$ cat src/rtl/adda_pkg.sv
// Shared types and default sizing for the AN108 ADC/DAC to async SRAM recorder.
package adda_pkg;

  localparam int unsigned ADDR_W   = 18;
  localparam int unsigned SAMPLE_W = 8;
  localparam logic [7:0]  IDLE_CODE = 8'h80;

  typedef enum logic [1:0] {
    IDLE = 2'd0,
    REC  = 2'd1,
    PLAY = 2'd2
  } state_e;

endpackage

$ cat src/rtl/adda_sram_recorder.sv
// Records the ADC byte stream into async SRAM (two samples per word) and plays
// it back to the DAC once or looped; SRAM is accessed every second cycle.
module adda_sram_recorder #(
  parameter int unsigned ADDR_W   = adda_pkg::ADDR_W,
  parameter int unsigned SAMPLE_W = adda_pkg::SAMPLE_W,
  parameter logic [SAMPLE_W-1:0] IDLE_CODE = SAMPLE_W'(adda_pkg::IDLE_CODE)
) (
  input  logic                  CLK32MHz,
  input  logic                  greset,
  input  logic                  start_rec,
  input  logic                  start_play,
  input  logic                  stop,
  input  logic                  loop_en,
  input  logic [ADDR_W:0]       rec_len,
  input  logic [SAMPLE_W-1:0]   ad,
  output logic [SAMPLE_W-1:0]   da,
  output logic                  busy,
  output logic [ADDR_W:0]       rec_words,
  output logic [ADDR_W-1:0]     ram_adr,
  output logic [2*SAMPLE_W-1:0] ram_dat_o,
  output logic                  ram_dat_oe,
  input  logic [2*SAMPLE_W-1:0] ram_dat_i,
  output logic                  ram_cs_n,
  output logic                  ram_oe_n,
  output logic                  ram_we_n,
  output logic                  ram_lb_n,
  output logic                  ram_ub_n
);
  import adda_pkg::*;

  localparam int unsigned PTR_W  = ADDR_W + 1;
  localparam int unsigned WORD_W = 2 * SAMPLE_W;
  localparam logic [PTR_W-1:0] ONE  = PTR_W'(1);
  localparam logic [PTR_W-1:0] FULL = PTR_W'(1) << ADDR_W;

  state_e              state_q, state_d;
  logic                phase_q, phase_d;
  logic [SAMPLE_W-1:0] ad_q, ad_d;
  logic [SAMPLE_W-1:0] lo_q, lo_d;
  logic [PTR_W-1:0]    ptr_q, ptr_d;
  logic                stop_q, stop_d;
  logic                done_q, done_d;
  logic [WORD_W-1:0]   rd_q, rd_d;
  logic                rd_valid_q, rd_valid_d;
  logic [SAMPLE_W-1:0] da_q, da_d;
  logic                cs_n_q, cs_n_d;
  logic                oe_n_q, oe_n_d;
  logic                we_n_q, we_n_d;
  logic                dat_oe_q, dat_oe_d;
  logic [ADDR_W-1:0]   adr_q, adr_d;
  logic [WORD_W-1:0]   dat_q, dat_d;
  logic [PTR_W-1:0]    rec_words_q, rec_words_d;
  logic                busy_q, busy_d;
  logic [PTR_W-1:0]    limit;

  // State and output registers
  always_ff @(posedge CLK32MHz) begin
    if (greset) begin
      state_q     <= IDLE;
      phase_q     <= 1'b0;
      ad_q        <= '0;
      lo_q        <= '0;
      ptr_q       <= '0;
      stop_q      <= 1'b0;
      done_q      <= 1'b0;
      rd_q        <= '0;
      rd_valid_q  <= 1'b0;
      da_q        <= IDLE_CODE;
      cs_n_q      <= 1'b1;
      oe_n_q      <= 1'b1;
      we_n_q      <= 1'b1;
      dat_oe_q    <= 1'b0;
      adr_q       <= '0;
      dat_q       <= '0;
      rec_words_q <= '0;
      busy_q      <= 1'b0;
    end else begin
      state_q     <= state_d;
      phase_q     <= phase_d;
      ad_q        <= ad_d;
      lo_q        <= lo_d;
      ptr_q       <= ptr_d;
      stop_q      <= stop_d;
      done_q      <= done_d;
      rd_q        <= rd_d;
      rd_valid_q  <= rd_valid_d;
      da_q        <= da_d;
      cs_n_q      <= cs_n_d;
      oe_n_q      <= oe_n_d;
      we_n_q      <= we_n_d;
      dat_oe_q    <= dat_oe_d;
      adr_q       <= adr_d;
      dat_q       <= dat_d;
      rec_words_q <= rec_words_d;
      busy_q      <= busy_d;
    end
  end

  // Next state; outputs are computed one cycle ahead so every pin is a flop
  always_comb begin
    state_d     = state_q;
    phase_d     = ~phase_q;
    ad_d        = ad;
    lo_d        = lo_q;
    ptr_d       = ptr_q;
    stop_d      = stop_q;
    done_d      = done_q;
    rd_d        = rd_q;
    rd_valid_d  = rd_valid_q;
    da_d        = da_q;
    cs_n_d      = cs_n_q;
    oe_n_d      = oe_n_q;
    we_n_d      = we_n_q;
    dat_oe_d    = dat_oe_q;
    adr_d       = adr_q;
    dat_d       = dat_q;
    rec_words_d = rec_words_q;
    busy_d      = busy_q;
    limit       = (rec_len == '0 || rec_len > FULL) ? FULL : rec_len;

    case (state_q)
      IDLE: begin
        phase_d = 1'b0;
        if (start_rec) begin
          state_d  = REC;
          ptr_d    = '0;
          stop_d   = 1'b0;
          done_d   = 1'b0;
          dat_oe_d = 1'b1;
          busy_d   = 1'b1;
        end else if (start_play && rec_words_q != '0) begin
          state_d    = PLAY;
          ptr_d      = '0;
          adr_d      = '0;
          cs_n_d     = 1'b0;
          oe_n_d     = 1'b0;
          done_d     = 1'b0;
          rd_valid_d = 1'b0;
          busy_d     = 1'b1;
        end
      end

      REC: begin
        if (stop) stop_d = 1'b1;
        if (!phase_q) begin
          lo_d   = ad_q;
          cs_n_d = 1'b1;
          we_n_d = 1'b1;
        end else if (done_q) begin
          // Last word has had its write cycle and its hold cycle
          state_d     = IDLE;
          rec_words_d = ptr_q;
        end else begin
          adr_d  = ptr_q[ADDR_W-1:0];
          dat_d  = {ad_q, lo_q};
          cs_n_d = 1'b0;
          we_n_d = 1'b0;
          ptr_d  = ptr_q + ONE;
          done_d = stop_q || stop || (ptr_q + ONE == limit);
        end
      end

      PLAY: begin
        if (stop) begin
          state_d = IDLE;
        end else if (!phase_q) begin
          if (rd_valid_q) da_d = rd_q[SAMPLE_W-1:0];
          else if (done_q) state_d = IDLE;
        end else begin
          if (rd_valid_q) da_d = rd_q[WORD_W-1:SAMPLE_W];
          rd_valid_d = !cs_n_q;
          if (!cs_n_q) begin
            rd_d = ram_dat_i;
            if (ptr_q == rec_words_q - ONE) begin
              if (loop_en) begin
                ptr_d = '0;
              end else begin
                cs_n_d = 1'b1;
                oe_n_d = 1'b1;
                done_d = 1'b1;
              end
            end else begin
              ptr_d = ptr_q + ONE;
            end
            adr_d = ptr_d[ADDR_W-1:0];
          end
        end
      end

      default: state_d = IDLE;
    endcase

    if (state_d == IDLE) begin
      da_d       = IDLE_CODE;
      cs_n_d     = 1'b1;
      oe_n_d     = 1'b1;
      we_n_d     = 1'b1;
      dat_oe_d   = 1'b0;
      adr_d      = '0;
      dat_d      = '0;
      busy_d     = 1'b0;
      rd_valid_d = 1'b0;
    end
  end

  assign da         = da_q;
  assign busy       = busy_q;
  assign rec_words  = rec_words_q;
  assign ram_adr    = adr_q;
  assign ram_dat_o  = dat_q;
  assign ram_dat_oe = dat_oe_q;
  assign ram_cs_n   = cs_n_q;
  assign ram_oe_n   = oe_n_q;
  assign ram_we_n   = we_n_q;
  assign ram_lb_n   = 1'b0;
  assign ram_ub_n   = 1'b0;

endmodule

$ cat config.mk
export PLATFORM = asap7
export DESIGN_NAME = adda_sram_recorder
export DESIGN_NICKNAME = d
export VERILOG_FILES = /design/src/rtl/adda_pkg.sv /design/src/rtl/adda_sram_recorder.sv
export SDC_FILE = /design/constraint.sdc
export NUM_CORES = 1
export LEC_CHECK = 0
export BUFFER_PORTS_ARGS = -buffer_cell BUFx2_ASAP7_75t_R
export CAP_MARGIN = 20
export CORE_ASPECT_RATIO = 1.1
export CORE_MARGIN = 1.5
export CORE_UTILIZATION = 47
export CORNER = BC
export CTS_CLUSTER_DIAMETER = 20
export CTS_CLUSTER_SIZE = 10
export DETAILED_ROUTE_END_ITERATION = 7
export GPL_ROUTABILITY_DRIVEN = 0
export HOLD_SLACK_MARGIN = 3.0
export PLACE_DENSITY = 0.72
export SLEW_MARGIN = 30
export SYNTH_ARGS = -nofsm -noshare
export SYNTH_HDL_FRONTEND = slang
export SYNTH_SLANG_ARGS = --single-unit
$ cat constraint.sdc
# times in ps, capacitances in fF
create_clock -name CLK32MHz -period 860 [get_ports CLK32MHz]
set_input_delay 43 -clock CLK32MHz [delete_from_list [all_inputs] [get_ports CLK32MHz]]
set_output_delay 43 -clock CLK32MHz [all_outputs]
set_load 2 [all_outputs]
# [Word level (Yosys, flattened, before mapping)]
# Index checks and enable logic that the tools add are counted.
[totals] input_bits=49 regBits=123 out_inout_bits=68
[classes] magnitude_cmp=1 n_eq_ne=19 muxes=58 n_reduce_logical=31 addsub=2 bitwise=4
[op_table] operator="2-to-1 mux 19 bit" count=10
[op_table] operator="2-to-1 mux 18 bit" count=7
[op_table] operator="one-hot mux 19 bit (3 select lines)" count=1
[op_table] operator="one-hot mux 18 bit (3 select lines)" count=1
[op_table] operator="equality test 19 bit" count=2
[op_table] operator="AND reduction 8 bit" count=4
[op_table] operator="2-to-1 mux 8 bit" count=3
[op_table] operator="inequality test 2 bit, second input constant" count=12
[op_table] operator="2-to-1 mux 1 bit" count=23
[op_table] operator="adder 19 x 1 -> 19 bit, second input constant" count=1
[op_table] operator="greater-than comparator 19 bit, second input constant" count=1
[op_table] operator="logical NOT 19 bit" count=1
[op_table] operator="nonzero test 19 bit" count=1
[op_table] operator="subtractor 19 x 1 -> 19 bit, second input constant" count=1
[op_table] operator="2-to-1 mux 2 bit" count=7
[op_table] operator="AND reduction 3 bit" count=4
[op_table] operator="inequality test 3 bit, second input constant" count=3
[op_table] operator="AND reduction 2 bit" count=4
[op_table] operator="AND reduction 7 bit" count=1
[op_table] operator="one-hot mux 1 bit (2 select lines)" count=3
[op_table] operator="one-hot mux 1 bit (3 select lines)" count=2
[op_table] operator="one-hot mux 2 bit (3 select lines)" count=1
[op_table] operator="AND reduction 6 bit" count=1
[op_table] operator="nonzero test 2 bit" count=3
[op_table] operator="other kinds (11)" count=18

# [Longest topological paths before layout]
# Gate-level depths: netlist (run 1).
[depth] word_depth=8 mapped_depth=10 mapped_depth_nobuf=8

# [Least setup slack after synthesis (run 1)]
# No wires, ideal clock.
[synth_timing] kind="flip-flop to flip-flop" startpoint="register rec_words_q[0], in the netlist rec_words[0]" endpoint="register adr_q[13], in the netlist ram_adr[13]" setup_slack_ps=570.3 path_stages_with_launch=11 synth_period_minus_slack_ps=289.7 path_buffers=2 arrival_ps=274.6 path_cell_list="DFFHQNx1 AND4x1 BUFx6f AND5x2 AO211x2 AND5x2 AND5x2 BUFx6f AND5x1 AO221x1 OA21x2"
[synth_between] elab_chain_cells=7 word_cells_on_any_way=16 classes_between="1 x add/sub; 2 x eq/ne; 8 x mux; 5 x reduce/logical"
[synth_lines] item="start: declaration" line_no="adda_sram_recorder.sv:52" source="logic [PTR_W-1:0] rec_words_q, rec_words_d;"
[synth_lines] item="start signal: assignment" line_no="adda_sram_recorder.sv:94" source="rec_words_q <= rec_words_d;"
[synth_lines] item="subtractor 19 x 1 -> 19 bit / nonzero test 19 bit (equally long branches)" line_no="adda_sram_recorder.sv:174, adda_sram_recorder.sv:131"
[synth_lines] item="equality test 19 bit / logical AND 1 bit (equally long branches)" line_no="adda_sram_recorder.sv:174, adda_sram_recorder.sv:131"
[synth_lines] item="2-to-1 mux 19 bit / 2-to-1 mux 2 bit (equally long branches)" line_no="adda_sram_recorder.sv:174, adda_sram_recorder.sv:131"
[synth_lines] item="2-to-1 mux 18 bit / 2-to-1 mux 2 bit (equally long branches)" line_no="adda_sram_recorder.sv:172, adda_sram_recorder.sv:124"
[synth_lines] item="2-to-1 mux 18 bit / one-hot mux 2 bit (3 select lines) (equally long branches)" line_no="adda_sram_recorder.sv:166, adda_sram_recorder.sv:121"
[synth_lines] item="2-to-1 mux 18 bit / logical NOT 2 bit (equally long branches)" line_no="adda_sram_recorder.sv:164, adda_sram_recorder.sv:193"
[synth_lines] item="one-hot mux 18 bit (3 select lines) / OR reduction 2 bit (equally long branches)"
[synth_lines] item="end signal: assignment" line_no="adda_sram_recorder.sv:92" source="adr_q <= adr_d;"
[synth_lines] item="end: declaration" line_no="adda_sram_recorder.sv:50" source="logic [ADDR_W-1:0] adr_q, adr_d;"
# Parallel ways exist; a longest one is shown, timed or not. The select of a mux whose other input is x is not followed.
# A chain may end at the register's enable or synchronous reset.

# [Worst setup path after layout (run 1)]
[layout_timing] startpoint="register rec_words_q[0], in the netlist rec_words[0]" endpoint="register adr_q[3], in the netlist ram_adr[3]"
# Same word-level chain as after synthesis.

==> results.tsv, run 1 <==
stage	metric	value	unit
drt	vias_per_cell	7.59	
clock_tree	h-tree-depth	4	
layout	multiInputGateArea	68.5	um^2
critical_path	r2r-end	ram_adr[3]	
critical_path	cp.arrival	467	ps
floorplan	initial_core_util	47.8	%
floorplan	num_rows	60	
layout	area.growth.synth_to_final	13.5	%
timing	max_freq	2420	MHz
critical_path	r2r_start	rec_words[0]	
clock_tree	cts_tree	done	
critical_path	cp-end-kind	register	
layout	drive_gt1_share	44.3	%
drt	vias	8815	
grt	grt_max_degree	41	
critical_path	reg2regPathDepth	8	
hold_path	whs_path_depth	3	
clock_tree	path_clk_slew	13	ps
synth	synth_seq_cells	123	
layout	layout.nets	1078	
synth	yosysWarnings	1	
timing	finalClockSkew	4.60	ps
placed_design	dpl.hpwl	1900	um
clock_tree	post-cts-setup-buffers	0	
synth	synth_top_area_share	31.1	%
hold_path	hold_end	stop_q	
drt	drc	0	
layout	seq_area	35.9	um^2
timing	maxSlewViolCount	0	
critical_path	required	913	ps
placed_design	post_dp_cell_area	122	um^2
synth	yosysSeqAreaShare	31.1	%
drt	dr.pass1.iters	4	
layout	fillers	1251	
placed_design	portBuffers	114	
timing	min_period	414	ps
grt	track_usage	9.01	%
layout	diodes	0	
hold_path	worstHoldPathType	in -> reg	
timing	setup_violations	0	
floorplan	core	241	um^2
floorplan	die_x	17.9	um
synth	yosysTopAreaCell	DFFHQNx1	
placed_design	placed_cells	1098	
clock_tree	clkSinkCount	123	
pwr	ir_worst_vdd	1.83	mV
critical_path	crit_slowest_cell	NAND2x1	
drt	wl_per_cell	2.31	um
critical_path	start_kind	register	
clock_tree	ctsResizeCount	0	
pwr	finalPower	651	uW
timing	post-route-period-util	48.1	%
synth	synth_cell_types	37	
pwr	p_leak	87.6	nW
critical_path	cp_cell_sequence	AND4x1, NAND2x1, OR4x1, XNOR2x2, NOR3x1, NAND2x1, AO221x1, OA21x2	
clock_tree	cts_buffers	17	
drt	antenna_left	0	
synth	syn_area_per_cell	0.123	um^2
synth	syn_inst	935	
critical_path	crit_fanout	24	
critical_path	reg2reg_slack	446	ps
critical_path	slowest_delay	97	ps
floorplan	dieArea	349	um^2
hold_path	hold_path.startpoint	start_rec	
timing	relSlewSlack	35.1	%
grt	grt_pass1_vias	7971	
job	maxCapViolCount	0	
clock_tree	ctsHoldBuffers	27	
timing	rsz0062_at_grt	false	
clock_tree	cts_buffer_depth	2	
drt	wirelength	2680	um
drt	drt_iter0_drc	209	
clock_tree	worstSkewPairLatency	63	ps
synth	synth.top_cells.by_area	DFFHQNx1 (31%), OA211x2 (7.5%), NAND2x1 (7.3%)	
timing	hold_viol	0	
critical_path	crit_path_frequent_cell	NAND2x1	
clock_tree	root_buffer	BUFx4	
layout	fin_cells	1162	
layout	final_cell_area	131	um^2
floorplan	die_h	19.4	um
layout	fin_util	54.3	%
grt	grt_pass1_wl	4110	um
pwr	powerDensity	4970	nW/um^2
synth	syn_area	115	um^2
run_status	outcome	completed	
critical_path	path_class	reg -> reg	
grt	grt-ovfl-total	0	
floorplan	pin_count	117	
timing	worstMarginPinSlew	208	ps
timing	timing.setup.tns	0	ps
-- cells by family (layout without fill, tap and decap cells) --
| family | Yosys count | after routing | share of synthesized area, % |
|---|---|---|---|
| XOR/XNOR | 59 | 59 | 8.20 |
| AND/OR/NAND/NOR | 293 | 293 | 24.2 |
| AO/OA/AOI/OAI | 261 | 261 | 26.9 |
| flip-flops | 123 | 123 | 31.1 |
| other | 1 | 2 | 0.0379 |
| buffers and inverters | 198 | 304 | 9.59 |
-- cells in the mapped netlist --
master and instances:
AO33x2 2, BUFx2 68, OR4x1 13, AO32x1 7, AO211x2 1, DFFHQNx1 123
OR2x2 23, OR3x1 38, AND5x2 3, AND5x1 16, TIELOx1 1, OA211x2 74
BUFx3 5, NAND3x1 7, XOR2x2 12, AND3x2 1, AOI21x1 10, NOR2x1 15
AND4x1 14, NOR3x1 4, AND2x2 41, AND3x1 20, AO22x1 1, NAND2x1 96
XNOR2x2 47, AOI211x1 2, OAI21x1 15, OA22x2 1, AOI221x1 18, OR5x1 2
AO21x2 1, OA31x2 4, BUFx6f 2, AO221x1 15, AO21x1 39, INVx1 123
OA21x2 71
-- through the flow --
| stage | setup slack (ps) | hold slack, ps |
|---|---|---|
| 3_5_place_dp | 456 | 42.0 |
| 6_report | 446 | 6.37 |
| 5_1_grt | 439 | 4.39 |
| 4_1_cts | 457 | 3.17 |
| 3_3_place_gp | 459 | 43.2 |
| 2_1_floorplan | 570 | 40.4 |
-- where the power goes --
group	total [mW]	switching, mW	internal (mW)	leakage [nW]
clock	0.289	0.108	0.181	5.87
sequential	0.246	0.0166	0.230	20.0
combinational	0.115	0.0536	0.0617	61.7
-- worst max-delay path by stage --
stage,end,from
after floorplan,ram_adr[13],rec_words[0]
after global placement,ram_adr[2],rec_words[0]
after detailed placement,ram_adr[2],rec_words[0]
after CTS,ram_adr[3],rec_words[0]
after global routing,ram_adr[2],rec_words[0]
final,ram_adr[3],rec_words[0]
-- cell type report --
type	instances	share of cell area, %
Tap cell	120	2.67
Inverter	123	4.11
Clock inverter	10	1.11
Tie cell	2	0.0668
Sequential cell	123	27.4
Clock buffer	22	3.93
Multi-Input combinational cell	613	52.2
Timing Repair Buffer	149	8.50
-- per-layer routing --
| metal | track usage, % | vias to the layer above | wire, um |
|---|---|---|---|
| M7 | 0.0160 | - | 0 |
| M6 | 0.0352 | 0 | 0 |
| M5 | 2.44 | 0 | 93 |
| M4 | 2.10 | 86 | 246 |
| M3 | 18.2 | 563 | 1310 |
| M2 | 20.9 | 4746 | 1030 |
| M1 | - | 3420 | - |
-- critical path: cells and delay by family (launching register included) --
kind	cells	cell delay (ps)
xor+xnor	1	22
flops	1	50
compound gates	2	53
simple gates	5	262
-- registers in the layout (all words and copies together), names as in the netlist --
signal / count
phase_q: 1
ram_adr: 18
state_q: 2
ram_oe_n: 1
lo_q: 8
busy: 1
rd_valid_q: 1
ram_we_n: 1
rec_words: 19
done_q: 1
rd_q: 16
ram_dat_oe: 1
da: 8
ad_q: 8
ram_dat_o: 16
ram_cs_n: 1
stop_q: 1
ptr_q: 19
-- cells in the final DEF, fill, tap and decap left out, types with 3 or more instances in the layout --
| cell | synthesis | routed |
|---|---|---|
| AND4x1 | 14 | 14 |
| DFFHQNx1 | 123 | 123 |
| AOI21x1 | 10 | 10 |
| XOR2x2 | 12 | 12 |
| OA31x2 | 4 | 4 |
| AND5x1 | 16 | 16 |
| BUFx10 | 0 | 18 |
| NAND3x1 | 7 | 7 |
| OAI21x1 | 15 | 15 |
| BUFx2 | 68 | 146 |
| INVx1 | 123 | 123 |
| AND3x1 | 20 | 20 |
| INVx6 | 0 | 4 |
| NOR2x1 | 15 | 15 |
| NAND2x1 | 96 | 96 |
| XNOR2x2 | 47 | 47 |
| BUFx24 | 0 | 3 |
| OR3x1 | 38 | 38 |
| AND2x2 | 41 | 41 |
| OR4x1 | 13 | 13 |
| AOI221x1 | 18 | 18 |
| OA21x2 | 71 | 71 |
| AO21x1 | 39 | 39 |
| NOR3x1 | 4 | 4 |
| OR2x2 | 23 | 23 |
| OA211x2 | 74 | 74 |
| AO32x1 | 7 | 7 |
| AND5x2 | 3 | 3 |
| AO221x1 | 15 | 15 |
No activity file was read; power rests on OpenSTA's default activity.
==> inputs of run 2 (changes only) <==
--- a/config.mk
+++ b/config.mk
@@ -16,7 +16,7 @@
 export DETAILED_ROUTE_END_ITERATION = 7
 export GPL_ROUTABILITY_DRIVEN = 0
 export HOLD_SLACK_MARGIN = 3.0
-export PLACE_DENSITY = 0.72
+export PLACE_DENSITY = 0.74
 export SLEW_MARGIN = 30
 export SYNTH_ARGS = -nofsm -noshare
 export SYNTH_HDL_FRONTEND = slang
==> constraint.sdc (replaced) <==
# times in ps, capacitances in fF
create_clock -name CLK32MHz -period 350 [get_ports CLK32MHz]
set_input_delay 17.5 -clock CLK32MHz [delete_from_list [all_inputs] [get_ports CLK32MHz]]
set_output_delay 17.5 -clock CLK32MHz [all_outputs]
set_load 2 [all_outputs]
==> results.tsv, run 2 (synthesized netlist as in run 1, its figures left out) <==
stage	metric	value	unit	change
run_status	outcome	completed		unchanged
floorplan	dieArea	349	um^2	unchanged
critical_path	cpLargestDelayFamily	simple AND/OR/NAND/NOR gates		unchanged
critical_path	path_class	reg -> reg		unchanged
critical_path	cp_cell_sequence	AND4x1, AND5x2, AO211x2, AND5x2, AND5x2, NAND2x1, BUFx3, OA21x2, AOI221x1, BUFx2		was AND4x1, NAND2x1, OR4x1, XNOR2x2, NOR3x1, NAND2x1, AO221x1, OA21x2
hold_path	hold_end	rd_q[6]		was stop_q
placed_design	placed_cells	1124		was 1098
placed_design	portBuffers	114		unchanged
timing	setup_violations	0		unchanged
drt	vias	9239		was 8815
clock_tree	path_clk_slew	13	ps	about the same
timing	finalClockSkew	4.94	ps	was 4.60 ps
floorplan	die_h	19.4	um	unchanged
timing	maxSlewViolCount	0		unchanged
timing	hold_viol	0		unchanged
pwr	p_leak	94.3	nW	was 87.6 nW
clock_tree	cts_tree	done		unchanged
critical_path	start_kind	register		unchanged
timing	max_freq	2950	MHz	was 2420 MHz
grt	grt_pass1_vias	8131		was 7971
placed_design	dpl.hpwl	1960	um	was 1900 um
timing	rsz0062_at_grt	false		unchanged
layout	diodes	0		unchanged
drt	wirelength	2790	um	was 2680 um
hold_path	hold_path.startpoint	ram_dat_i[6]		was start_rec
clock_tree	ctsResizeCount	0		unchanged
layout	seq_area	35.9	um^2	unchanged
floorplan	initial_core_util	47.8	%	unchanged
timing	min_period	339	ps	was 414 ps
critical_path	cp-end-kind	register		unchanged
grt	grt_max_degree	33		was 41
drt	top_layer_used	M5		unchanged
critical_path	cp_num_buf_inv	2		was 0
critical_path	slowest_delay	57	ps	was 97 ps
timing	relSlewSlack	60.3	%	was 35.1%
timing	fin_ws	10.8	ps	was 446 ps
layout	layout_common_cells	BUFx2 (205), INVx1 (123), DFFHQNx1 (123), NAND2x1 (96), OA211x2 (74)		was BUFx2 (146), INVx1 (123), DFFHQNx1 (123), NAND2x1 (96), OA211x2 (74)
critical_path	cp.arrival	394	ps	was 467 ps
drt	m3WireLength	1380	um	was 1310 um
drt	drt-m2-wl	1040	um	was 1030 um
layout	drive_gt1_share	48.5	%	was 44.3%
clock_tree	cts_buffer_depth	2		unchanged
critical_path	reg2regPathDepth	10		was 8
critical_path	r2r-end	ptr_q[8]		was ram_adr[3]
critical_path	crit_slowest_cell	AND4x1		was NAND2x1
drt	antenna_left	0		unchanged
clock_tree	clkSinkCount	123		unchanged
timing	timing.setup.tns	0	ps	unchanged
layout	fillers	1210		was 1251
drt	m4_length	281	um	was 246 um
clock_tree	root_buffer	BUFx4		unchanged
drt	wl_per_cell	2.24	um	was 2.31 um
pwr	ir_worst_vdd	4.20	mV	was 1.83 mV
drt	vias_per_cell	7.41		was 7.59
grt	track_usage	9.40	%	was 9.01%
clock_tree	cts_buffers	17		unchanged
job	maxCapViolCount	0		unchanged
floorplan	core	241	um^2	unchanged
layout	area.growth.synth_to_final	20.0	%	was 13.5%
critical_path	crit_path_frequent_cell	AND5x2		was NAND2x1
critical_path	reg2reg_slack	11	ps	was 446 ps
hold_path	worstHoldPathType	in -> reg		unchanged
critical_path	crit_fanout	24		unchanged
drt	drt_iter0_drc	206		was 209
timing	worstMarginPinSlew	127	ps	was 208 ps
layout	layout.nets	1163		was 1078
grt	grt-ovfl-total	0		unchanged
drt	dr.pass1.iters	4		unchanged
grt	grt_pass1_wl	4280	um	was 4110 um
pwr	powerDensity	12400	nW/um^2	was 4970 nW/um^2
clock_tree	worstSkewPairLatency	64	ps	was 63 ps
layout	multiInputGateArea	68.5	um^2	unchanged
placed_design	dpl_worst_slack	22.8	ps	was 456 ps
clock_tree	h-tree-depth	4		unchanged
floorplan	num_rows	60		unchanged
floorplan	pin_count	117		unchanged
drt	drc	0		unchanged
floorplan	die_x	17.9	um	unchanged
critical_path	r2r_start	rec_words[0]		unchanged
critical_path	required	405	ps	was 913 ps
hold_path	whs_path_depth	5		was 3
layout	fin_cells	1247		was 1162
timing	post-route-period-util	96.9	%	was 48.1%
layout	mostFrequentLayoutCell	BUFx2		unchanged
==> run 2: repair_timing <==
item / in CTS / in global routing
setup buffers: 0 / 0
hold buffers: 90 / 1
hold endpoints to repair: 44 / 1
setup endpoints to repair: 0 / 0
==> run 2: report_power, final <==
part / total, mW / switching [mW] / internal (mW)
Sequential: 0.590 / 0.0251 / 0.565
Combinational: 0.320 / 0.153 / 0.167
Clock: 0.802 / 0.268 / 0.535
==> run 2: area by class of cell <==
class / count / share of cell area (%)
tap: 120 / 2.53
tie: 2 / 0.0632
clock inverter: 7 / 1.03
timing repair buffer: 234 / 12.7
sequential: 123 / 25.9
clock buffer: 25 / 4.52
multi-input combinational: 613 / 49.4
inverter: 123 / 3.88
==> run 2: worst max path at each step <==
| stage | start | to | cells after the start |
|---|---|---|---|
| after detailed placement | rec_words[0] | ptr_q[3] | 9 |
| after CTS | rec_words[0] | ptr_q[8] | 10 |
| after global routing | rec_words[0] | ptr_q[8] | 10 |
| after global placement | rec_words[0] | ptr_q[2] | 9 |
| after floorplan | rec_words[0] | ram_adr[13] | 10 |
| final | rec_words[0] | ptr_q[8] | 10 |
==> run 2: routing by layer <==
layer | vias up | track usage (%)
M7 | - | 0
M6 | 0 | 0
M5 | 0 | 2.28
M4 | 84 | 2.68
M3 | 630 | 19.3
M2 | 4935 | 21.4
M1 | 3590 | -
==> run 2: tightest hold or removal path, cell delays in order <==
cell and delay (ps):
BUFx2 10, BUFx2 12, BUFx2 12, OA211x2 21
BUFx2 13
==> run 2: per-stage QoR <==
step / hold WS, ps / instance area, um^2 / power [mW] / util [%]
floorplan: 19.7 / 115 / 0.853 / -
global placement: 31.3 / 124 / 0.905 / 51.4
detailed placement: 31.3 / 124 / 0.906 / 51.4
CTS: 3.28 / 138 / 1.72 / 57.3
global route: 8.21 / 139 / 1.75 / 57.4
finish: 10.8 / 139 / 1.71 / 57.4
==> inputs of run 3 (changes only) <==
==> constraint.sdc (replaced) <==
# times in ps, capacitances in fF
create_clock -name CLK32MHz -period 350 [get_ports CLK32MHz]
set_input_delay 35 -clock CLK32MHz [delete_from_list [all_inputs] [get_ports CLK32MHz]]
set_output_delay 35 -clock CLK32MHz [all_outputs]
set_load 2 [all_outputs]
==> results.tsv, run 3 (synthesized netlist as in run 1, its figures left out) <==
stage	metric	value	unit	change
run_status	outcome	completed		unchanged
critical_path	crit_slowest_cell	AND4x1		unchanged
placed_design	dpl.hpwl	1960	um	unchanged
drt	vias	8953		was 9239
clock_tree	path_clk_slew	13	ps	about the same
layout	seq_area	35.9	um^2	unchanged
floorplan	die_h	19.4	um	unchanged
timing	timing.setup.tns	0	ps	unchanged
layout	drive_gt1_share	46.0	%	was 48.5%
critical_path	required	408	ps	was 405 ps
clock_tree	worstSkewPairLatency	63	ps	was 64 ps
critical_path	slowest_delay	58	ps	was 57 ps
critical_path	crit_path_frequent_cell	AND5x2		unchanged
clock_tree	h-tree-depth	4		unchanged
drt	drt-m2-wl	1050	um	was 1040 um
layout	area.growth.synth_to_final	16.6	%	was 20.0%
drt	wl_per_cell	2.27	um	was 2.24 um
drt	antenna_left	0		unchanged
layout	fin_util	55.8	%	was 57.4%
timing	max_freq	3010	MHz	was 2950 MHz
timing	min_period	332	ps	was 339 ps
critical_path	cp-end-kind	register		unchanged
layout	layout_common_cells	BUFx2 (152), INVx1 (123), DFFHQNx1 (123), NAND2x1 (96), OA211x2 (74)		was BUFx2 (205), INVx1 (123), DFFHQNx1 (123), NAND2x1 (96), OA211x2 (74)
clock_tree	clkSinkCount	123		unchanged
layout	layout.nets	1110		was 1163
critical_path	crit_fanout	24		unchanged
job	maxCapViolCount	0		unchanged
drt	vias_per_cell	7.50		was 7.41
critical_path	cp_num_buf_inv	1		was 2
timing	maxSlewViolCount	0		unchanged
critical_path	start_kind	register		unchanged
grt	grt-ovfl-total	0		unchanged
critical_path	cpLargestDelayFamily	simple AND/OR/NAND/NOR gates		unchanged
clock_tree	post-cts-setup-buffers	0		unchanged
pwr	powerDensity	12700	nW/um^2	was 12400 nW/um^2
critical_path	path_class	reg -> reg		unchanged
timing	worstMarginPinSlew	128	ps	was 127 ps
clock_tree	cts_buffer_depth	2		unchanged
drt	dr.pass1.iters	4		unchanged
pwr	p_leak	91.5	nW	was 94.3 nW
drt	drt_iter0_drc	205		was 206
floorplan	dieArea	349	um^2	unchanged
placed_design	dpl_worst_slack	22.8	ps	unchanged
floorplan	initial_core_util	47.8	%	unchanged
layout	multiInputGateArea	68.5	um^2	unchanged
placed_design	portBuffers	114		unchanged
timing	setup_violations	0		unchanged
layout	fillers	1238		was 1210
pwr	ir_worst_vdd	4.23	mV	was 4.20 mV
timing	post-route-period-util	94.9	%	was 96.9%
layout	mostFrequentLayoutCell	BUFx2		unchanged
critical_path	cp.arrival	390	ps	was 394 ps
timing	hold_slack	5.83	ps	was 10.8 ps
timing	hold_viol	0		unchanged
drt	m3WireLength	1330	um	was 1380 um
floorplan	pin_count	117		unchanged
clock_tree	root_buffer	BUFx4		unchanged
timing	rsz0062_at_grt	false		unchanged
timing	relSlewSlack	59.9	%	was 60.3%
grt	track_usage	9.10	%	was 9.40%
floorplan	core	241	um^2	unchanged
drt	m4_length	254	um	was 281 um
floorplan	num_rows	60		unchanged
grt	grt_pass1_vias	7854		was 8131
drt	drc	0		unchanged
clock_tree	ctsResizeCount	0		unchanged
hold_path	worstHoldPathType	in -> reg		unchanged
grt	grt_pass1_wl	4140	um	was 4280 um
critical_path	cp_cell_sequence	AND4x1, AND5x2, AO211x2, AND5x2, AND5x2, NAND2x1, BUFx3, AO221x1, OA21x2		was AND4x1, AND5x2, AO211x2, AND5x2, AND5x2, NAND2x1, BUFx3, OA21x2, AOI221x1, BUFx2
clock_tree	cts_tree	done		unchanged
drt	wirelength	2710	um	was 2790 um
layout	diodes	0		unchanged
timing	finalClockSkew	4.70	ps	was 4.94 ps
timing	fin_ws	17.7	ps	was 10.8 ps
grt	grt_max_degree	33		unchanged
floorplan	die_x	17.9	um	unchanged
clock_tree	cts_buffers	17		unchanged
## run 3: cell types whose count changed in the layout (fill, tap and decap cells not counted), sizes merged
cell / before / now
BUF: 259 / 206
## run 3: layout make-up
cell class                 instances  area share [%]
multi-input combinational        613            50.8
tie                                2          0.0650
tap                              120            2.60
timing repair buffer             181            10.2
sequential                       123            26.6
clock buffer                      25            4.65
clock inverter                     7            1.06
inverter                         123            4.00
## run 3: power breakdown
| part | leakage (nW) | internal [mW] | switching [mW] |
|---|---|---|---|
| logic | 64.6 | 0.160 | 0.151 |
| clock network | 6.84 | 0.534 | 0.269 |
| registers | 20.0 | 0.565 | 0.0250 |
| total | 91.5 | 1.26 | 0.444 |
## run 3: metrics by stage
step	cells	total power [mW]	area, um^2
floorplan	936	0.853	115
global placement	1124	0.905	124
detailed placement	1124	0.906	124
CTS	1191	1.71	134
global route	1194	1.74	135
finish	1194	1.70	135
## run 3: timing repair
| item | 4_1_cts | 5_1_grt |
|---|---|---|
| hold endpoints to repair | 26 | 3 |
| hold buffers | 35 | 3 |
| endpoints found under the setup margin | 0 | 0 |
## run 3: tightest hold or removal path: stages
cell and delay [ps]:
BUFx2 11, BUFx2 12, OA211x2 21
## run 3: per-layer routing
metal  up-vias  GRT usage, %  share of wire (%)
M1        3484             -                  -
M7           -             0                  0
M2        4819          21.2                 39
M3         572          18.3                 49
M4          78          2.63                9.4
M6           0             0                  0
M5           0          2.15                2.8
## run 3: path summary, 6_finish.rpt
check | start | to | slack [ps] | depth (start not counted)
worst max-delay path | rec_words[0] | ptr_q[3] | 18 | 9
worst min-delay path | ram_dat_i[4] | rd_q[4] | 6 | 3
worst max register to register | rec_words[0] | ptr_q[3] | 18 | 9
worst min register to register | ram_adr[10] | ram_adr[10] | 43 | 1
